[src/rtl/nibble_cnt_pkg.sv]
// Shared constants and nibble helpers for the nibble counter family.
package nibble_cnt_pkg;

    localparam int NIBBLE_W = 4;

    function automatic logic nib_is_zero(input logic [NIBBLE_W-1:0] i_nib);
        return i_nib == '0;
    endfunction

    function automatic logic nib_is_one(input logic [NIBBLE_W-1:0] i_nib);
        return i_nib == NIBBLE_W'(1);
    endfunction

endpackage

[src/rtl/nibble_down_stage.sv]
// One 4-bit down-counting digit with its registered borrow-lookahead flag.
module nibble_down_stage
    import nibble_cnt_pkg::*;
#(
    parameter logic [NIBBLE_W-1:0] INIT_NIB = '0
) (
    input  logic                clk,
    input  logic                i_rst,
    input  logic                i_load,
    input  logic [NIBBLE_W-1:0] i_load_nib,
    input  logic                i_en,
    input  logic                i_borrow_in,
    input  logic                i_lowest,
    output logic [NIBBLE_W-1:0] o_nib,
    output logic                o_b
);

    logic [NIBBLE_W-1:0] r_nib;
    logic                r_b;

    // NOTE: state uses non-blocking assignments so every stage samples the
    // pre-edge flags of its neighbours, exactly like the hardware does.
    always_ff @(posedge clk) begin
        if (i_rst) begin
            r_nib <= INIT_NIB;
            r_b   <= nib_is_zero(INIT_NIB);
        end else if (i_load) begin
            r_nib <= i_load_nib;
            r_b   <= nib_is_zero(i_load_nib);
        end else if (i_en) begin
            if (i_lowest || i_borrow_in)
                r_nib <= r_nib - NIBBLE_W'(1);
            // Lowest flag looks ahead one count; upper flags may lag one edge
            // after a 0->F wrap below them, which is harmless while b[0] is low.
            r_b <= i_lowest ? nib_is_one(r_nib) : nib_is_zero(r_nib);
        end
    end

    assign o_nib = r_nib;
    assign o_b   = r_b;

endmodule

[src/rtl/nibble_down_counter.sv]
// Nibble-staged down-counter with load, zero flag and terminal-count pulse.
// Optional auto-reload at zero: define NIBBLE_DOWN_COUNTER_RELOAD_EN.
module nibble_down_counter
    import nibble_cnt_pkg::*;
#(
    parameter int                         DIGITS       = 4,
    parameter logic [NIBBLE_W*DIGITS-1:0] INIT_VALUE   = '0,
    parameter logic [NIBBLE_W*DIGITS-1:0] RELOAD_VALUE = '0
) (
    input  logic                       clk,
    input  logic                       i_rst,
    input  logic                       i_load,
    input  logic [NIBBLE_W*DIGITS-1:0] i_load_value,
    input  logic                       i_en,
    output logic [NIBBLE_W*DIGITS-1:0] q,
    output logic                       o_zero,
    output logic                       o_tc
);

    localparam int W = NIBBLE_W * DIGITS;

    logic [DIGITS-1:0] w_b;
    logic [DIGITS-1:0] w_borrow;
    logic              w_load;
    logic [W-1:0]      w_load_value;
    logic              r_tc;

    assign o_zero = &w_b;

`ifdef NIBBLE_DOWN_COUNTER_RELOAD_EN
    logic w_reload;
    assign w_reload     = i_en & o_zero & ~i_load;
    assign w_load       = i_load | w_reload;
    assign w_load_value = i_load ? i_load_value : RELOAD_VALUE;
`else
    logic w_unused_reload;
    assign w_unused_reload = ^RELOAD_VALUE;
    assign w_load          = i_load;
    assign w_load_value    = i_load_value;
`endif

    assign w_borrow[0] = 1'b1;

    for (genvar k = 0; k < DIGITS; k++) begin : g_stage
        if (k > 0) begin : g_chain
            assign w_borrow[k] = w_borrow[k-1] & w_b[k-1];
        end

        nibble_down_stage #(
            .INIT_NIB (INIT_VALUE[k*NIBBLE_W +: NIBBLE_W])
        ) u_stage (
            .clk         (clk),
            .i_rst       (i_rst),
            .i_load      (w_load),
            .i_load_nib  (w_load_value[k*NIBBLE_W +: NIBBLE_W]),
            .i_en        (i_en),
            .i_borrow_in (w_borrow[k]),
            .i_lowest    (1'(k == 0)),
            .o_nib       (q[k*NIBBLE_W +: NIBBLE_W]),
            .o_b         (w_b[k])
        );
    end

    // Pulses on the edge where q goes 1 -> 0; a load or reset to 0 never fires it.
    always_ff @(posedge clk) begin
        if (i_rst)
            r_tc <= 1'b0;
        else
            r_tc <= i_en & ~i_load & nib_is_one(q[NIBBLE_W-1:0]) & (&w_b[DIGITS-1:1]);
    end

    assign o_tc = r_tc;

endmodule

[config.mk]
export PLATFORM = asap7
export DESIGN_NAME = nibble_down_counter
export DESIGN_NICKNAME = d
export VERILOG_FILES = /design/src/rtl/nibble_cnt_pkg.sv /design/src/rtl/nibble_down_stage.sv /design/src/rtl/nibble_down_counter.sv
export SDC_FILE = /design/constraint.sdc
export NUM_CORES = 1
export LEC_CHECK = 0
export BUFFER_PORTS_ARGS = -buffer_cell BUFx4_ASAP7_75t_R
export CAP_MARGIN = 20
export CORE_UTILIZATION = 53
export CORNER = WC
export CTS_BUF_LIST = BUFx16f_ASAP7_75t_R
export CTS_CLUSTER_DIAMETER = 40
export DETAILED_ROUTE_END_ITERATION = 7
export GPL_TIMING_DRIVEN = 1
export PLACE_DENSITY = 0.8
export SLEW_MARGIN = 10
export SYNTH_ARGS = -nofsm -noshare
export SYNTH_HDL_FRONTEND = slang
export SYNTH_SLANG_ARGS = --single-unit
[constraint.sdc]
# times in ps, capacitances in fF
create_clock -name clk -period 340 [get_ports clk]
set_input_delay 17 -clock clk [delete_from_list [all_inputs] [get_ports clk]]
set_output_delay 17 -clock clk [all_outputs]
set_load 1 [all_outputs]
[asap7_excerpts/config.mk]
# Excerpt of asap7/config.mk
# A value set with ?= is a default, which the design's own settings replace.
export DONT_USE_CELLS          = *x1p*_ASAP7* *xp*_ASAP7*
export DONT_USE_CELLS          += SDF* ICG*
export IO_PLACER_H             ?= M4
export IO_PLACER_V             ?= M5
export PLACE_DENSITY ?= 0.60
export MIN_ROUTING_LAYER       ?= M2
export MIN_CLK_ROUTING_LAYER   ?= M4
export MAX_ROUTING_LAYER       ?= M7
[asap7_excerpts/tech.lef]
# Excerpt of asap7/lef/asap7_tech_1x_201209.lef
LAYER M1
  TYPE ROUTING ;
  DIRECTION VERTICAL ;
  PITCH 0.036 ;
  WIDTH 0.018 ;
END M1
LAYER M2
  TYPE ROUTING ;
  DIRECTION HORIZONTAL ;
  WIDTH 0.018 ;
  PITCH 0.045 0.036 ;
END M2
LAYER M3
  TYPE ROUTING ;
  DIRECTION VERTICAL ;
  PITCH 0.036 ;
  WIDTH 0.018 ;
END M3
LAYER M4
  TYPE ROUTING ;
  DIRECTION HORIZONTAL ;
  PITCH 0.048 ;
  WIDTH 0.024 ;
END M4
LAYER M5
  TYPE ROUTING ;
  DIRECTION VERTICAL ;
  PITCH 0.048 ;
  WIDTH 0.024 ;
END M5
LAYER M6
  TYPE ROUTING ;
  DIRECTION HORIZONTAL ;
  PITCH 0.064 ;
  WIDTH 0.032 ;
END M6
LAYER M7
  TYPE ROUTING ;
  DIRECTION VERTICAL ;
  PITCH 0.064 ;
  WIDTH 0.032 ;
  TYPE ROUTING ;
  DIRECTION VERTICAL ;
END M7
# Excerpt of asap7/lef/asap7sc7p5t_28_R_1x_220121a.lef
SITE asap7sc7p5t
  CLASS CORE ;
  SIZE 0.054 BY 0.270 ;
END asap7sc7p5t
[asap7_excerpts/setRC.tcl]
# Excerpt of asap7/setRC.tcl
# kohm/um and fF/um, for estimates until the routed wires are extracted.
set_layer_rc -layer M2 -resistance 4.62311E-02 -capacitance 1.84542E-01
set_layer_rc -layer M3 -resistance 3.63251E-02 -capacitance 1.53955E-01
set_layer_rc -layer M4 -resistance 2.03083E-02 -capacitance 1.89434E-01
set_layer_rc -layer M5 -resistance 1.93005E-02 -capacitance 1.71593E-01
set_layer_rc -layer M6 -resistance 1.18619E-02 -capacitance 1.76146E-01
set_layer_rc -layer M7 -resistance 1.25311E-02 -capacitance 1.47030E-01
set_wire_rc -signal -resistance 3.23151E-02 -capacitance 1.73323E-01
set_wire_rc -clock -resistance 5.13971E-02 -capacitance 1.44549E-01
[asap7_excerpts/cells.lib]
/* An excerpt, not the whole library; the values are those that the flow read. Cells: for some kinds
   of gate, the type with the most instances after synthesis of run 1. Some cells of the worst setup
   path after synthesis of run 1 are included. Some of that path's arcs have their delay table, in
   full. All files have the units and conditions of the first. Other cells, attributes and tables
   are omitted. */
/* asap7/lib/NLDM/asap7sc7p5t_INVBUF_RVT_SS_nldm_220122.lib.gz */
library (asap7sc7p5t_INVBUF_RVT_SS_nldm_211120) {
  delay_model : table_lookup;
  capacitive_load_unit (1,ff);
  leakage_power_unit : "1pW";
  time_unit : "1ps";
  voltage_unit : "1V";
  nom_temperature : 100;
  nom_voltage : 0.63;
  operating_conditions (PVT_0P63V_100C) {
    process : 1;
    temperature : 100;
    voltage : 0.63;
  }
  cell (INVx1_ASAP7_75t_R) {
    area : 0.04374;
    leakage_power () {
      value : 707.158;
    }
    pin (Y) {
      direction : output;
      function : "!A";
    }
    pin (A) {
      direction : input;
      capacitance : 0.578766;
    }
  }
}
/* asap7/lib/NLDM/asap7sc7p5t_SEQ_RVT_SS_nldm_220123.lib */
library (asap7sc7p5t_SEQ_RVT_SS_nldm_220123) {
  lu_table_template (delay_template_7x7) {
    variable_1 : input_net_transition;
    variable_2 : total_output_net_capacitance;
  }
  cell (DFFHQNx1_ASAP7_75t_R) {
    area : 0.2916;
    leakage_power () {
      value : 3148.24;
    }
    pin (QN) {
      direction : output;
      function : "IQN";
      timing () {
        related_pin : "CLK";
        timing_sense : non_unate;
        timing_type : rising_edge;
        cell_fall (delay_template_7x7) {
          index_1 ("5, 10, 20, 40, 80, 160, 320");
          index_2 ("0.72, 1.44, 2.88, 5.76, 11.52, 23.04, 46.08");
          values ( \
            "68.9433, 77.2515, 90.3294, 109.369, 140.568, 197.644, 309.42", \
            "70.7562, 79.0601, 92.1511, 111.196, 142.39, 199.458, 311.233", \
            "74.375, 82.6789, 95.7604, 114.813, 145.952, 203.077, 314.854", \
            "81.2066, 89.5065, 102.591, 121.647, 152.842, 209.916, 321.694", \
            "91.8459, 100.137, 113.216, 132.27, 163.476, 220.554, 332.333", \
            "106.723, 115.02, 128.135, 147.19, 178.431, 235.508, 347.295", \
            "127.73, 135.986, 149.019, 168.13, 199.333, 256.593, 368.331" \
          );
        }
      }
    }
    pin (CLK) {
      direction : input;
      capacitance : 0.446638;
    }
    pin (D) {
      direction : input;
      capacitance : 0.524726;
    }
    ff (IQN,IQNN) {
      clocked_on : "CLK";
      next_state : "!D";
    }
  }
}
/* asap7/lib/NLDM/asap7sc7p5t_SIMPLE_RVT_SS_nldm_211120.lib.gz */
library (asap7sc7p5t_SIMPLE_RVT_SS_nldm_211120) {
  lu_table_template (delay_template_7x7_x1) {
    variable_1 : input_net_transition;
    variable_2 : total_output_net_capacitance;
  }
  cell (AND3x1_ASAP7_75t_R) {
    area : 0.08748;
    leakage_power () {
      value : 1507.8;
    }
    pin (Y) {
      direction : output;
      function : "(A * B * C)";
      timing () {
        related_pin : "C";
        timing_sense : positive_unate;
        timing_type : combinational;
        cell_rise (delay_template_7x7_x1) {
          index_1 ("5, 10, 20, 40, 80, 160, 320");
          index_2 ("0.72, 1.44, 2.88, 5.76, 11.52, 23.04, 46.08");
          values ( \
            "34.1671, 40.0659, 50.325, 69.287, 106.292, 179.949, 327.05", \
            "35.3801, 41.2775, 51.5243, 70.4893, 107.495, 181.143, 328.236", \
            "37.4584, 43.3285, 53.571, 72.5493, 109.565, 183.218, 330.315", \
            "41.2338, 47.1267, 57.3482, 76.3289, 113.352, 187.009, 334.128", \
            "47.3412, 53.3992, 63.8947, 83.0765, 120.132, 193.68, 340.797", \
            "56.6691, 63.0106, 73.7099, 93.0475, 130.483, 204.179, 351.303", \
            "70.0145, 76.8904, 88.2058, 107.824, 145.312, 219.354, 366.719" \
          );
        }
      }
    }
    pin (A) {
      direction : input;
      capacitance : 0.548668;
    }
    pin (B) {
      direction : input;
      capacitance : 0.511133;
    }
    pin (C) {
      direction : input;
      capacitance : 0.510343;
    }
  }
}
# [Word-level counts from Yosys, hierarchy flattened]
# Cells that the tools add are included.
[classes] addsub=4 eq_ne=1 muxes=19 n_bitwise=6 reduce_logical=16
[op_table] operator="$mux W4" count=11
[op_table] operator="$logic_not A4 Y1" count=7
[op_table] operator="$sub A4 B1 Y4 const B" count=4
[op_table] operator="$mux W1" count=8
[op_table] operator="$reduce_bool A2 Y1" count=4
[op_table] operator="$reduce_and A2 Y1" count=3
[op_table] operator="$and A1 B1 Y1" count=5
[op_table] operator="$eq A4 B1 Y1 const B" count=1
[op_table] operator="$reduce_and A4 Y1" count=1
[op_table] operator="$reduce_and A3 Y1" count=1
[op_table] operator="$not A1 Y1" count=1
[totals] ff_bits=21 out_inout_bits=18 word_cells=55

# [Longest topological paths before layout]
# Gate-level depths: netlist of run 1.
[depth] ltp_word=5 mapped_depth=6 mapped_depth_nobuf=4

# [By module]
# Synthesis of run 1 repeated with hierarchy kept, for this count alone.
[hier_totals] hier_cells=188 hier_area_um2=21.783
[by_module_without_submodules] module="nibble_down_stage" instances=4 cells_each=44 area_each_um2=5.161 seq_area_each_um2=1.458
[by_module_without_submodules] module="nibble_down_counter" instances=1 cells_each=12 area_each_um2=1.137 seq_area_each_um2=0.292

# [Least setup slack after synthesis of run 1]
# Ideal clock, no wire load.
[synth_path] path_type="reg-to-reg" start="register g_stage[0].u_stage.r_b" end="register g_stage[3].u_stage.r_nib[0]" setup_ps=27.4 t_arrival_ps=291.6 slack_ps=21.0 path_stages_with_launch=6 path_buffers=1 path_cell_list="DFFHQNx1 -> NOR2x1 -> AND3x1 -> BUFx3 -> AND4x1 -> OR3x2"
[synth_between] elab_chain_cells=4
[synth_lines] item="start, declared" line_no="nibble_down_stage.sv:19" rtl="logic r_b;"
[synth_lines] item="start signal, assigned" line_no="nibble_down_stage.sv:26" rtl="r_b <= nib_is_zero(INIT_NIB);"
[synth_lines] item="start signal, assigned" line_no="nibble_down_stage.sv:29" rtl="r_b <= nib_is_zero(i_load_nib);"
[synth_lines] item="start signal, assigned" line_no="nibble_down_stage.sv:35" rtl="r_b <= i_lowest ? nib_is_one(r_nib) : nib_is_zero(r_nib);"
[synth_lines] item="$and A1 B1 Y1 (2 in a row)" line_no="nibble_down_counter.sv:46" rtl="assign w_borrow[k] = w_borrow[k-1] & w_b[k-1];"
[synth_lines] item="$reduce_bool A2 Y1 (no source line)"
[synth_lines] item="$reduce_and A2 Y1 (no source line)"
[synth_lines] item="end signal, assigned" line_no="nibble_down_stage.sv:28" rtl="r_nib <= i_load_nib;"
[synth_lines] item="end signal, assigned" line_no="nibble_down_stage.sv:32" rtl="r_nib <= r_nib - NIBBLE_W'(1);"
[synth_lines] item="end, declared" line_no="nibble_down_stage.sv:18" rtl="logic [NIBBLE_W-1:0] r_nib;"
# Every way passes these cells.
# A chain may end at the register's enable or synchronous reset.

# [Worst setup path after layout of run 1]
[layout_path] start="register g_stage[0].u_stage.r_b" end="output port o_zero"
[layout_between] elab_chain_cells=1
[layout_lines] item="$reduce_and A4 Y1" line_no="nibble_down_counter.sv:28" rtl="assign o_zero = &w_b;"
[layout_lines] item="end, declared" line_no="nibble_down_counter.sv:16" rtl="output logic o_zero,"
# Every way passes these cells.

# [Use of the excerpt's cells after synthesis of run 1]
[synth_cells_by_type] cell_type="INVx1" count=22 total_area_um2=0.962
[synth_cells_by_type] cell_type="DFFHQNx1" count=21 total_area_um2=6.124
[synth_cells_by_type] cell_type="AND3x1" count=14 total_area_um2=1.225
[synth_cells_by_type] cell_type="other types (27)" count=104 total_area_um2=10.673
[synth_cells_by_type] cell_type="all cells" count=161 total_area_um2=18.983

# [Cell delays on the worst setup path before layout of run 1]
# Ideal clock, no wire load.
[synth_path_start] path_type="reg-to-reg" launch_clock_arrival_ps=0.0
[synth_path_arcs] cell_type="DFFHQNx1" arc="CLK to QN" edge_in_out="rise to fall" input_slew_ps=0.0 fanout=7 load_cap_fF=4.37 arc_delay_ps=98.3 out_arrival_ps=98.3
[synth_path_arcs] cell_type="NOR2x1" arc="B to Y" edge_in_out="fall to rise" input_slew_ps=68.7 fanout=4 load_cap_fF=2.85 arc_delay_ps=44.2 out_arrival_ps=142.6
[synth_path_arcs] cell_type="AND3x1" arc="C to Y" edge_in_out="rise to rise" input_slew_ps=58.9 fanout=1 load_cap_fF=0.59 arc_delay_ps=43.0 out_arrival_ps=185.6
[synth_path_arcs] cell_type="BUFx3" arc="A to Y" edge_in_out="rise to rise" input_slew_ps=19.2 fanout=7 load_cap_fF=4.79 arc_delay_ps=35.0 out_arrival_ps=220.6
[synth_path_arcs] cell_type="AND4x1" arc="D to Y" edge_in_out="rise to rise" input_slew_ps=28.9 fanout=1 load_cap_fF=0.50 arc_delay_ps=46.0 out_arrival_ps=266.5
[synth_path_arcs] cell_type="OR3x2" arc="B to Y" edge_in_out="rise to rise" input_slew_ps=20.7 fanout=1 load_cap_fF=0.52 arc_delay_ps=25.1 out_arrival_ps=291.6
[synth_path_end] t_arrival_ps=291.6 required_time_ps=312.6 slack_ps=21.0

==> results of run 1 <==
-- per-layer routing --
layer | part of all wire (%) | wire length [um] | global-route usage [%] | vias up
M5 | 4.3 | 18 | 2.523 | 0
M6 | 0 | 0 | 0 | 0
M4 | 11 | 44 | 3.295 | 23
M3 | 49 | 203 | 16.76 | 106
M1 | - | - | - | 628
M2 | 36 | 149 | 16.90 | 798
M7 | 0 | 0 | 0 | -
-- cells in the final DEF (no fill, tap or decap) --
master / instances
AND4x1: 2
OR4x1: 7
INVx1: 22
NAND2x1: 12
DFFHQNx1: 21
INVx3: 1
OA33x2: 3
AND3x1: 14
BUFx5: 1
AOI21x1: 2
AND5x1: 4
NAND3x1: 1
OR3x1: 9
XNOR2x1: 1
OR3x2: 1
NOR2x1: 7
OA31x2: 1
OR2x2: 2
AO21x1: 8
BUFx3: 3
OA211x2: 2
BUFx4: 37
INVx2: 2
AO31x2: 1
OR5x1: 3
BUFx16f: 4
BUFx2: 4
AO32x1: 1
AND2x2: 7
OA21x2: 11
XNOR2x2: 5
-- cell type report --
type                       instances  area share [%]
sequential                        21           24.53
tap                               42           4.907
timing repair buffer              45           17.82
clock buffer                       4           5.140
multi-input combinational        104           42.99
inverter                          25           4.614
-- worst max-delay path by stage --
stage	to	cells after the start	slack (ps)	from
after floorplan	g_stage[3].u_stage.o_nib[0]$_SDFFE_PP0P_	5	21	g_stage[0].u_stage.o_b$_SDFFE_PP1P_
after global placement	g_stage[3].u_stage.o_nib[0]$_SDFFE_PP0P_	4	40	g_stage[1].u_stage.o_b$_SDFFE_PP1P_
after detailed placement	g_stage[3].u_stage.o_nib[0]$_SDFFE_PP0P_	4	34	g_stage[1].u_stage.o_b$_SDFFE_PP1P_
after CTS	o_zero	5	0.4	g_stage[0].u_stage.o_b$_SDFFE_PP1P_
after global routing	o_zero	5	-1	g_stage[0].u_stage.o_b$_SDFFE_PP1P_
final	o_zero	5	8	g_stage[0].u_stage.o_b$_SDFFE_PP1P_
-- critical path, cell delays in order, from the launching register on --
cell      delay [ps]
DFFHQNx1          84
BUFx3             39
OR2x2             41
OR3x1             49
INVx1             17
BUFx4             35
-- kinds of logic after synthesis --
| logic type | Yosys count | synth area share, % |
|---|---|---|
| AOI/OAI and AO/OA | 29 | 17.36 |
| xor gates and xnor gates | 6 | 5.146 |
| DFF | 21 | 32.26 |
| and+or+nand+nor | 69 | 34.02 |
| buffers and inverters | 36 | 11.21 |
-- power by group --
group	total, mW	internal [mW]	leakage [nW]	switching (mW)
logic	0.0490	0.0283	233	0.0204
registers	0.0690	0.0642	60.6	0.00475
clock network	0.0865	0.0634	28.3	0.0231
-- registers in the layout (all words and copies together) (netlist names) --
| name | count |
|---|---|
| g_stage.u_stage.o_b | 4 |
| g_stage.u_stage.o_nib | 16 |
| o_tc | 1 |
-- stage by stage --
stage | std cells | setup slack (ps) | setup TNS [ps]
after floorplan | 161 | 20.98 | 0
after global placement | 234 | 40.31 | 0
after detailed placement | 234 | 34.49 | 0
after CTS | 238 | 0.4359 | 0
after global routing | 241 | -1.257 | -1.257
final | 241 | 7.848 | 0
-- repair_timing --
action                                  in CTS  in global routing
setup buffers                                0                  3
gates cloned                                 0                  0
endpoints found under the setup margin       1                  1
gates resized for setup                      1                  1
-- cells in the mapped netlist --
cell type	number	share of area (%)
NAND3x1	1	0.84
INVx2	2	0.61
INVx1	22	5.1
AND4x1	2	1.1
BUFx6f	1	0.77
AND3x1	14	6.5
AND2x2	7	3.2
AO21x1	8	3.7
OR2x2	2	0.92
BUFx4f	1	0.61
XNOR2x1	1	0.92
AOI21x1	2	1.2
OA33x2	3	2.3
XNOR2x2	5	4.2
BUFx3	4	1.8
OA211x2	2	1.2
OA31x2	1	1.2
DFFHQNx1	21	32
AND5x1	4	2.5
OR3x1	9	4.1
OA21x2	11	5.9
BUFx2	5	1.9
AO31x2	1	1.2
OR5x1	3	1.8
OR3x2	1	0.54
NOR2x1	7	3.2
NAND2x1	12	5.5
INVx3	1	0.38
OR4x1	7	3.8
AO32x1	1	0.61
==> impl_metrics.env, run 1 <==
export IMPL_postSynthAreaPerCell_um2=0.1179
export IMPL_die_area_um2=63.74
export IMPL_drt_iter0_markers=21
export IMPL_nNetsFinal=220
export IMPL_cts_max_level=1
export IMPL_antenna_left=0
export IMPL_multi_input_comb_area_um2=10.73
export IMPL_powerDensity_nw_per_um2=8193
export IMPL_clock_skew_ps=1.857
export IMPL_clock_latency_ps=50
export IMPL_hold_depth=2
export IMPL_vias_per_cell=6.452
export IMPL_synthDistinctLibCells=30
export IMPL_area_growth_syn_to_layout_pct=31.49
export IMPL_synth_area_um2=18.98
export IMPL_io_pins=38
export IMPL_total_power_mw=0.2045
export IMPL_initial_core_util_pct=56.36
export IMPL_final_cell_area_um2=24.96
export IMPL_wl_um=416
export IMPL_crit_required_ps=323
export IMPL_core_region_area_um2=33.68
export IMPL_rows=21
export IMPL_hold_path_endpoint="g_stage[2].u_stage.o_nib[1]$_SDFFE_PP0P_"
export IMPL_cts_tree="done"
export IMPL_fin_crit_ps=332.2
export IMPL_timing_final_hold_violations=0
export IMPL_drive_gt1_share_pct=42.71
export IMPL_timing_final_crit_share_pct=97.69
export IMPL_io_buffers=37
export IMPL_dieHeight_um=7.984
export IMPL_reg2reg_from="g_stage[1].u_stage.o_b$_SDFFE_PP1P_"
export IMPL_synth_fp_nets=181
export IMPL_grtUsageTotal_pct=8.115
export IMPL_vias=1555
export IMPL_die_x_um=7.984
export IMPL_cts_root_buf="BUFx16f"
export IMPL_dp_hpwl_um=313.9
export IMPL_grt_max_degree=27
export IMPL_holdWs_ps=6.937
export IMPL_ys_seq_area_share_pct=32.26
export IMPL_max_freq_ghz=3.011
export IMPL_first_global_vias=1493
export IMPL_diodes=0
export IMPL_routedWlPerCell_um=1.726
export IMPL_endpoint_kind="output pin"
export IMPL_fill_cells=179
export IMPL_dpl_cell_area_um2=23.43
export IMPL_crit_path_start_kind="flop"
export IMPL_reg2reg_slack_ps=15
export IMPL_synthCells=161
export IMPL_clockBufferDepth=2
export IMPL_hold_buffers=0
export IMPL_yosys_register_bits=21
export IMPL_overflow=0
export IMPL_grt_pass1_wl_um=680
export IMPL_status="finished clean"
export IMPL_place_gp_congestion=0.4891
export IMPL_timing_rr_end="g_stage[3].u_stage.o_nib[0]$_SDFFE_PP0P_"
export IMPL_arrival_ps=315
export IMPL_first_pass_iters=2
export IMPL_final_max_slew_viol_count=0
export IMPL_setup_viol_count_final=0
export IMPL_min_path_type="in2reg"
export IMPL_drcViolationCount=0
export IMPL_tightest_slew_ps=90.26
export IMPL_ff2ff_path_depth=5
export IMPL_cts_sinks=21
export IMPL_p_leak_nw=322.3
export IMPL_cap_violations=0
export IMPL_critical_path_max_fanout=3
export IMPL_hp_start="i_rst"
export IMPL_layout_area_seq_um2=6.124
export IMPL_yosys_warnings=1
export IMPL_cts_buffers=3
export IMPL_ir_worst_vdd_mv=3.450
export IMPL_slew_limit_headroom_pct=71.79
export IMPL_crit_type="reg2out"
export IMPL_post_route_util_pct=74.11
export IMPL_clk_pin_slew_ps=16
Power figures use the tool's default switching activity.
==> run 2, diff against run 1 <==
--- a/config.mk
+++ b/config.mk
@@ -7,6 +7,7 @@
 export LEC_CHECK = 0
 export BUFFER_PORTS_ARGS = -buffer_cell BUFx4_ASAP7_75t_R
 export CAP_MARGIN = 20
+export CORE_MARGIN = 1.2
 export CORE_UTILIZATION = 53
 export CORNER = WC
 export CTS_BUF_LIST = BUFx16f_ASAP7_75t_R
==> run 2 against run 1 <==
Compared with the run above:
- worst hold slack improved by 4.2 ps
- total power about the same
- sequential cell count unchanged
- largest power group unchanged
- cell area decreased by 0.23%
- sequential power about the same
- register-to-register slack about the same
- clock-buffer cell count unchanged
- non-clock buffer count decreased by 1
- highest routed layer unchanged
- cell count decreased by 0.41%
- critical path type unchanged
==> impl_metrics.env, run 2 (synthesis gave the netlist of run 1 again) <==
export IMPL_p_leak_nw=321.7
export IMPL_crit_chain="BUFx2, OR2x2, OR3x1, INVx1, BUFx4"
export IMPL_die_area_um2=70.29
export IMPL_diodes=0
export IMPL_grt_pass1_wl_um=695
export IMPL_final_max_slew_viol_count=0
export IMPL_path_depth=5
export IMPL_antenna_left=0
export IMPL_clk_pin_slew_ps=16
export IMPL_arrival_ps=314
export IMPL_ir_worst_vdd_mv=4.000
export IMPL_setup_slack_ps=9.339
export IMPL_tightest_slew_ps=99.29
export IMPL_area_growth_syn_to_layout_pct=31.18
export IMPL_crit_type="reg2out"
export IMPL_final_cell_area_um2=24.90
export IMPL_vias=1546
export IMPL_reg2reg_slack_ps=14
export IMPL_wl_um=432
export IMPL_cts_root_buf="BUFx16f"
export IMPL_drive_gt1_share_pct=42.42
export IMPL_setup_viol_count_final=0
export IMPL_critical_path_max_fanout=3
export IMPL_status="finished clean"
export IMPL_drcViolationCount=0
export IMPL_cp_num_buf_inv=3
export IMPL_timing_final_hold_violations=0
export IMPL_cpPeakStageDelay_ps=80
export IMPL_post_route_util_pct=73.94
export IMPL_ff2ff_path_depth=5
export IMPL_critPathTopFamily="buffers and inverters"
export IMPL_drt_iter0_markers=11
export IMPL_vias_per_cell=6.442
export IMPL_grtUsageTotal_pct=7.836
export IMPL_crit_slowest_cell="DFFHQNx1"
export IMPL_io_buffers=37
export IMPL_largest_reg_flops=16
export IMPL_powerDensity_nw_per_um2=8205
export IMPL_first_global_vias=1490
export IMPL_die_x_um=8.384
export IMPL_timing_final_crit_share_pct=97.25
export IMPL_routedWlPerCell_um=1.800
export IMPL_tns_ps=0
export IMPL_reg2reg_from="g_stage[1].u_stage.o_b$_SDFFE_PP1P_"
export IMPL_place_gp_congestion=0.5214
export IMPL_timing_rr_end="g_stage[3].u_stage.o_nib[0]$_SDFFE_PP0P_"
export IMPL_final_cell_mix="37 x BUFx4, 22 x INVx1, 21 x DFFHQNx1"
export IMPL_holdWs_ps=11.16
export IMPL_hold_buffers=0
export IMPL_max_freq_ghz=3.024
export IMPL_initial_core_util_pct=56.36
export IMPL_crit_required_ps=323
export IMPL_nNetsFinal=219
export IMPL_total_power_mw=0.2043
export IMPL_rows=21
export IMPL_dieHeight_um=8.384
export IMPL_min_path_type="in2reg"
export IMPL_overflow=0
export IMPL_final_common_cell="BUFx4"
export IMPL_place_ws_ps=32.80
export IMPL_first_pass_iters=3
export IMPL_dpl_cell_area_um2=23.43
export IMPL_dp_hpwl_um=320.7
export IMPL_grt_max_degree=27
export IMPL_crit_path_start_kind="flop"
export IMPL_clock_latency_ps=51
export IMPL_slew_limit_headroom_pct=68.97
export IMPL_core_region_area_um2=33.68
export IMPL_cp_startpoint="g_stage[1].u_stage.o_b$_SDFFE_PP1P_"
export IMPL_cap_violations=0
export IMPL_io_pins=38
export IMPL_cts_tree="done"
export IMPL_crit_path_end="o_zero"
export IMPL_clock_skew_ps=2.014
export IMPL_endpoint_kind="output pin"
export IMPL_cts_buffers=3
export IMPL_fin_crit_ps=330.7
export IMPL_cts_sinks=21
export IMPL_fin_cells=240
export IMPL_clockBufferDepth=2
export IMPL_dp_cells=234
export IMPL_cts_max_level=1
run 2: metal layers:
metal  vias to the layer above  routed length [um]  global-route usage [%]
M1                         626                   -                       -
M2                         788                 156                   17.10
M3                         108                 201                   15.24
M4                          24                  48                   3.101
M5                           0                  25                   3.049
M6                           0                   0                       0
M7                           -                   0                       0
run 2: final cells by class:
cell class                      instances  area, um^2
Clock buffer                            4       1.283
Tap cell                               42       1.225
Multi-Input combinational cell        104       10.73
Inverter                               25       1.152
Timing Repair Buffer                   44       4.389
Sequential cell                        21       6.124
Fill cell                             185       8.777
run 2: worst min-delay path by stage:
stage                               start                                  endpoint  slack [ps]  cells after the start
after floorplan           i_load_value[9]  g_stage[2].u_stage.o_nib[1]$_SDFFE_PP0P_          28                      2
after global placement              i_rst  g_stage[2].u_stage.o_nib[1]$_SDFFE_PP0P_          60                      2
after detailed placement            i_rst  g_stage[2].u_stage.o_nib[1]$_SDFFE_PP0P_          62                      2
after CTS                           i_rst  g_stage[2].u_stage.o_nib[1]$_SDFFE_PP0P_          10                      2
after global routing                i_rst  g_stage[2].u_stage.o_nib[1]$_SDFFE_PP0P_          12                      2
final                               i_rst  g_stage[2].u_stage.o_nib[1]$_SDFFE_PP0P_          11                      2
run 2: timing repair:
item | CTS | global route
setup buffers | 0 | 2
setup endpoints to repair | 1 | 1
gates resized for setup | 1 | 0
run 2: worst reg2reg max path, delay by kind of cell, from the launching register on:
kind | cells | stage delay, ps
buf+inv | 1 | 36
flops | 1 | 80
simple gates | 4 | 195
run 2: report_power, final:
group | switching, mW | leakage, nW | internal [mW]
logic | 0.0204 | 233 | 0.0282
registers | 0.00477 | 60.6 | 0.0642
clock network | 0.0230 | 28.3 | 0.0633
==> run 3, diff against run 2 <==
--- a/config.mk
+++ b/config.mk
@@ -14,7 +14,7 @@
 export CTS_CLUSTER_DIAMETER = 40
 export DETAILED_ROUTE_END_ITERATION = 7
 export GPL_TIMING_DRIVEN = 1
-export PLACE_DENSITY = 0.8
+export PLACE_DENSITY = 0.86
 export SLEW_MARGIN = 10
 export SYNTH_ARGS = -nofsm -noshare
 export SYNTH_HDL_FRONTEND = slang
==> run 3 against run 2 <==
Compared with the run above:
- setup slack worse by 2.5 ps
- total power is 7.8% lower
- clock-buffer cell count is 1 lower
- die area stayed put
- sequential share of layout area is 0.34 points higher
- clock skew is 0.45 ps higher
- largest cell class unchanged
- via count is 5.1% higher
- critical path type unchanged
- sequential cell count stayed put
==> impl_metrics.env, run 3 (synthesis gave the netlist of run 1 again) <==
export IMPL_routedWlPerCell_um=1.833
export IMPL_hold_buffers=0
export IMPL_tns_ps=0
export IMPL_dp_hpwl_um=336.3
export IMPL_die_area_um2=70.29
export IMPL_crit_path_start_kind="flop"
export IMPL_fin_crit_ps=333.2
export IMPL_pwr_share_seq_pct=36.8
export IMPL_io_pins=38
export IMPL_drive_gt1_share_pct=42.13
export IMPL_arrival_ps=316
export IMPL_cts_sinks=21
export IMPL_clock_latency_ps=51
export IMPL_crit_chain="BUFx3, OR2x2, OR3x1, INVx1, BUFx4"
export IMPL_min_path_type="in2reg"
export IMPL_core_region_area_um2=33.68
export IMPL_clock_skew_ps=2.466
export IMPL_slew_limit_headroom_pct=68.85
export IMPL_crit_slowest_cell="DFFHQNx1"
export IMPL_pwr_share_comb_pct=25.7
export IMPL_cap_violations=0
export IMPL_critical_path_max_fanout=3
export IMPL_cts_root_buf="BUFx16f"
export IMPL_total_power_mw=0.1883
export IMPL_overflow=0
export IMPL_tightest_slew_ps=99.67
export IMPL_wl_m4_um=54
export IMPL_drcViolationCount=0
export IMPL_rsz0062_at_grt="no"
export IMPL_clockBufferDepth=2
export IMPL_powerDensity_nw_per_um2=7665
export IMPL_die_x_um=8.384
export IMPL_crit_required_ps=323
export IMPL_drt_iter0_markers=25
export IMPL_wl_m2_um=149
export IMPL_clk_pin_slew_ps=15
export IMPL_timing_final_hold_violations=0
export IMPL_endpoint_kind="output pin"
export IMPL_p_leak_nw=313.8
export IMPL_postCtsSetupBuffers=0
export IMPL_final_common_cell="BUFx4"
export IMPL_largest_reg_flops=16
export IMPL_io_buffers=37
export IMPL_netSwitchingPower_mw=0.04762
export IMPL_setup_viol_count_final=0
export IMPL_cts_tree="done"
export IMPL_cts_buffers=3
export IMPL_post_route_util_pct=72.94
export IMPL_wl_um=438
export IMPL_final_cell_mix="37 x BUFx4, 22 x INVx1, 21 x DFFHQNx1"
export IMPL_place_gp_congestion=0.4794
export IMPL_area_growth_syn_to_layout_pct=29.42
export IMPL_initial_core_util_pct=56.36
export IMPL_diodes=0
export IMPL_p_clk_share_pct=37.5
export IMPL_crit_type="reg2out"
export IMPL_status="finished clean"
export IMPL_first_global_vias=1523
export IMPL_first_pass_iters=4
export IMPL_p_int_mw=0.1404
export IMPL_max_freq_ghz=3.001
export IMPL_wl_m3_um=215
export IMPL_fill_cells=176
export IMPL_ir_worst_vdd_mv=4.137
export IMPL_sw_frac_of_total_pct=25.29
export IMPL_vias=1625
export IMPL_cp_num_buf_inv=3
export IMPL_vias_per_cell=6.799
export IMPL_top_layer="M5"
export IMPL_timing_final_crit_share_pct=98.00
export IMPL_cpPeakStageDelay_ps=85
export IMPL_grt_pass1_wl_um=693
export IMPL_grt_max_degree=15
export IMPL_grtUsageTotal_pct=7.749
export IMPL_rows=21
export IMPL_cts_max_level=1
export IMPL_nNetsFinal=218
export IMPL_critPathTopFamily="buffers and inverters"
export IMPL_final_max_slew_viol_count=0
export IMPL_dieHeight_um=8.384
export IMPL_antenna_left=0
run 3: cell count changes in the layout (fill, tap and decap cells not counted):
| cell | delta |
|---|---|
| BUFx2 | +1 |
| BUFx3 | -2 |
| BUFx6f | +1 |
| BUFx5 | -1 |
| BUFx16f | -1 |
| INVx2 | +1 |
run 3: final timing paths:
check,startpoint,end,slack [ps],depth (start not counted)
hold / removal,i_rst,g_stage[2].u_stage.o_nib[1]$_SDFFE_PP0P_,7,2
hold reg to reg,g_stage[2].u_stage.o_nib[3]$_SDFFE_PP0P_,g_stage[2].u_stage.o_nib[3]$_SDFFE_PP0P_,100,2
setup reg to reg,g_stage[1].u_stage.o_b$_SDFFE_PP1P_,g_stage[3].u_stage.o_nib[0]$_SDFFE_PP0P_,33,4
setup / recovery,g_stage[1].u_stage.o_b$_SDFFE_PP1P_,o_zero,7,5
run 3: what timing repair did:
item,CTS,global route
setup endpoints to repair,0,1
gates resized for setup,0,2
hold endpoints to repair,0,0
run 3: area by class of cell:
type | count | area, um^2 | area share [%]
Clock buffer | 3 | 0.9623 | 3.917
Clock inverter | 1 | 0.05832 | 0.2374
Inverter | 25 | 1.152 | 4.688
Multi-Input combinational cell | 104 | 10.73 | 43.68
Sequential cell | 21 | 6.124 | 24.93
Tap cell | 42 | 1.225 | 4.985
Timing Repair Buffer | 43 | 4.316 | 17.57
run 3: per-layer routing:
metal	vias to the layer above	GRT usage, %
M4	21	2.862
M2	838	15.93
M1	624	-
M3	142	16.57
M6	0	0
M7	-	0
M5	0	2.302
run 3: worst reg2reg max path: cells and delay by family (launching register included):
| family | cells | stage delay (ps) |
|---|---|---|
| AND/OR/NAND/NOR | 4 | 207 |
| flip-flops | 1 | 85 |
run 3: stage by stage:
step                      instance area, um^2  cells  hold WS, ps  setup WS (ps)
final                                   24.57    239        6.896          6.799
after global routing                    24.57    239        6.926         0.1271
after CTS                               24.54    239        4.683          2.911
after detailed placement                23.52    235        58.63          34.59
after global placement                  23.52    235        58.22          41.46
after floorplan                         18.98    161        28.09          20.98
run 3: power by group through the flow:
stage	Clock, mW	Combinational, mW	Sequential, mW
4_1_cts	0.0704	0.0483	0.0691
3_5_place_dp	0	0.0478	0.0703
5_1_grt	0.0726	0.0508	0.0695
2_1_floorplan	0	0.0331	0.0701
3_3_place_gp	0	0.0470	0.0701
6_report	0.0706	0.0485	0.0692
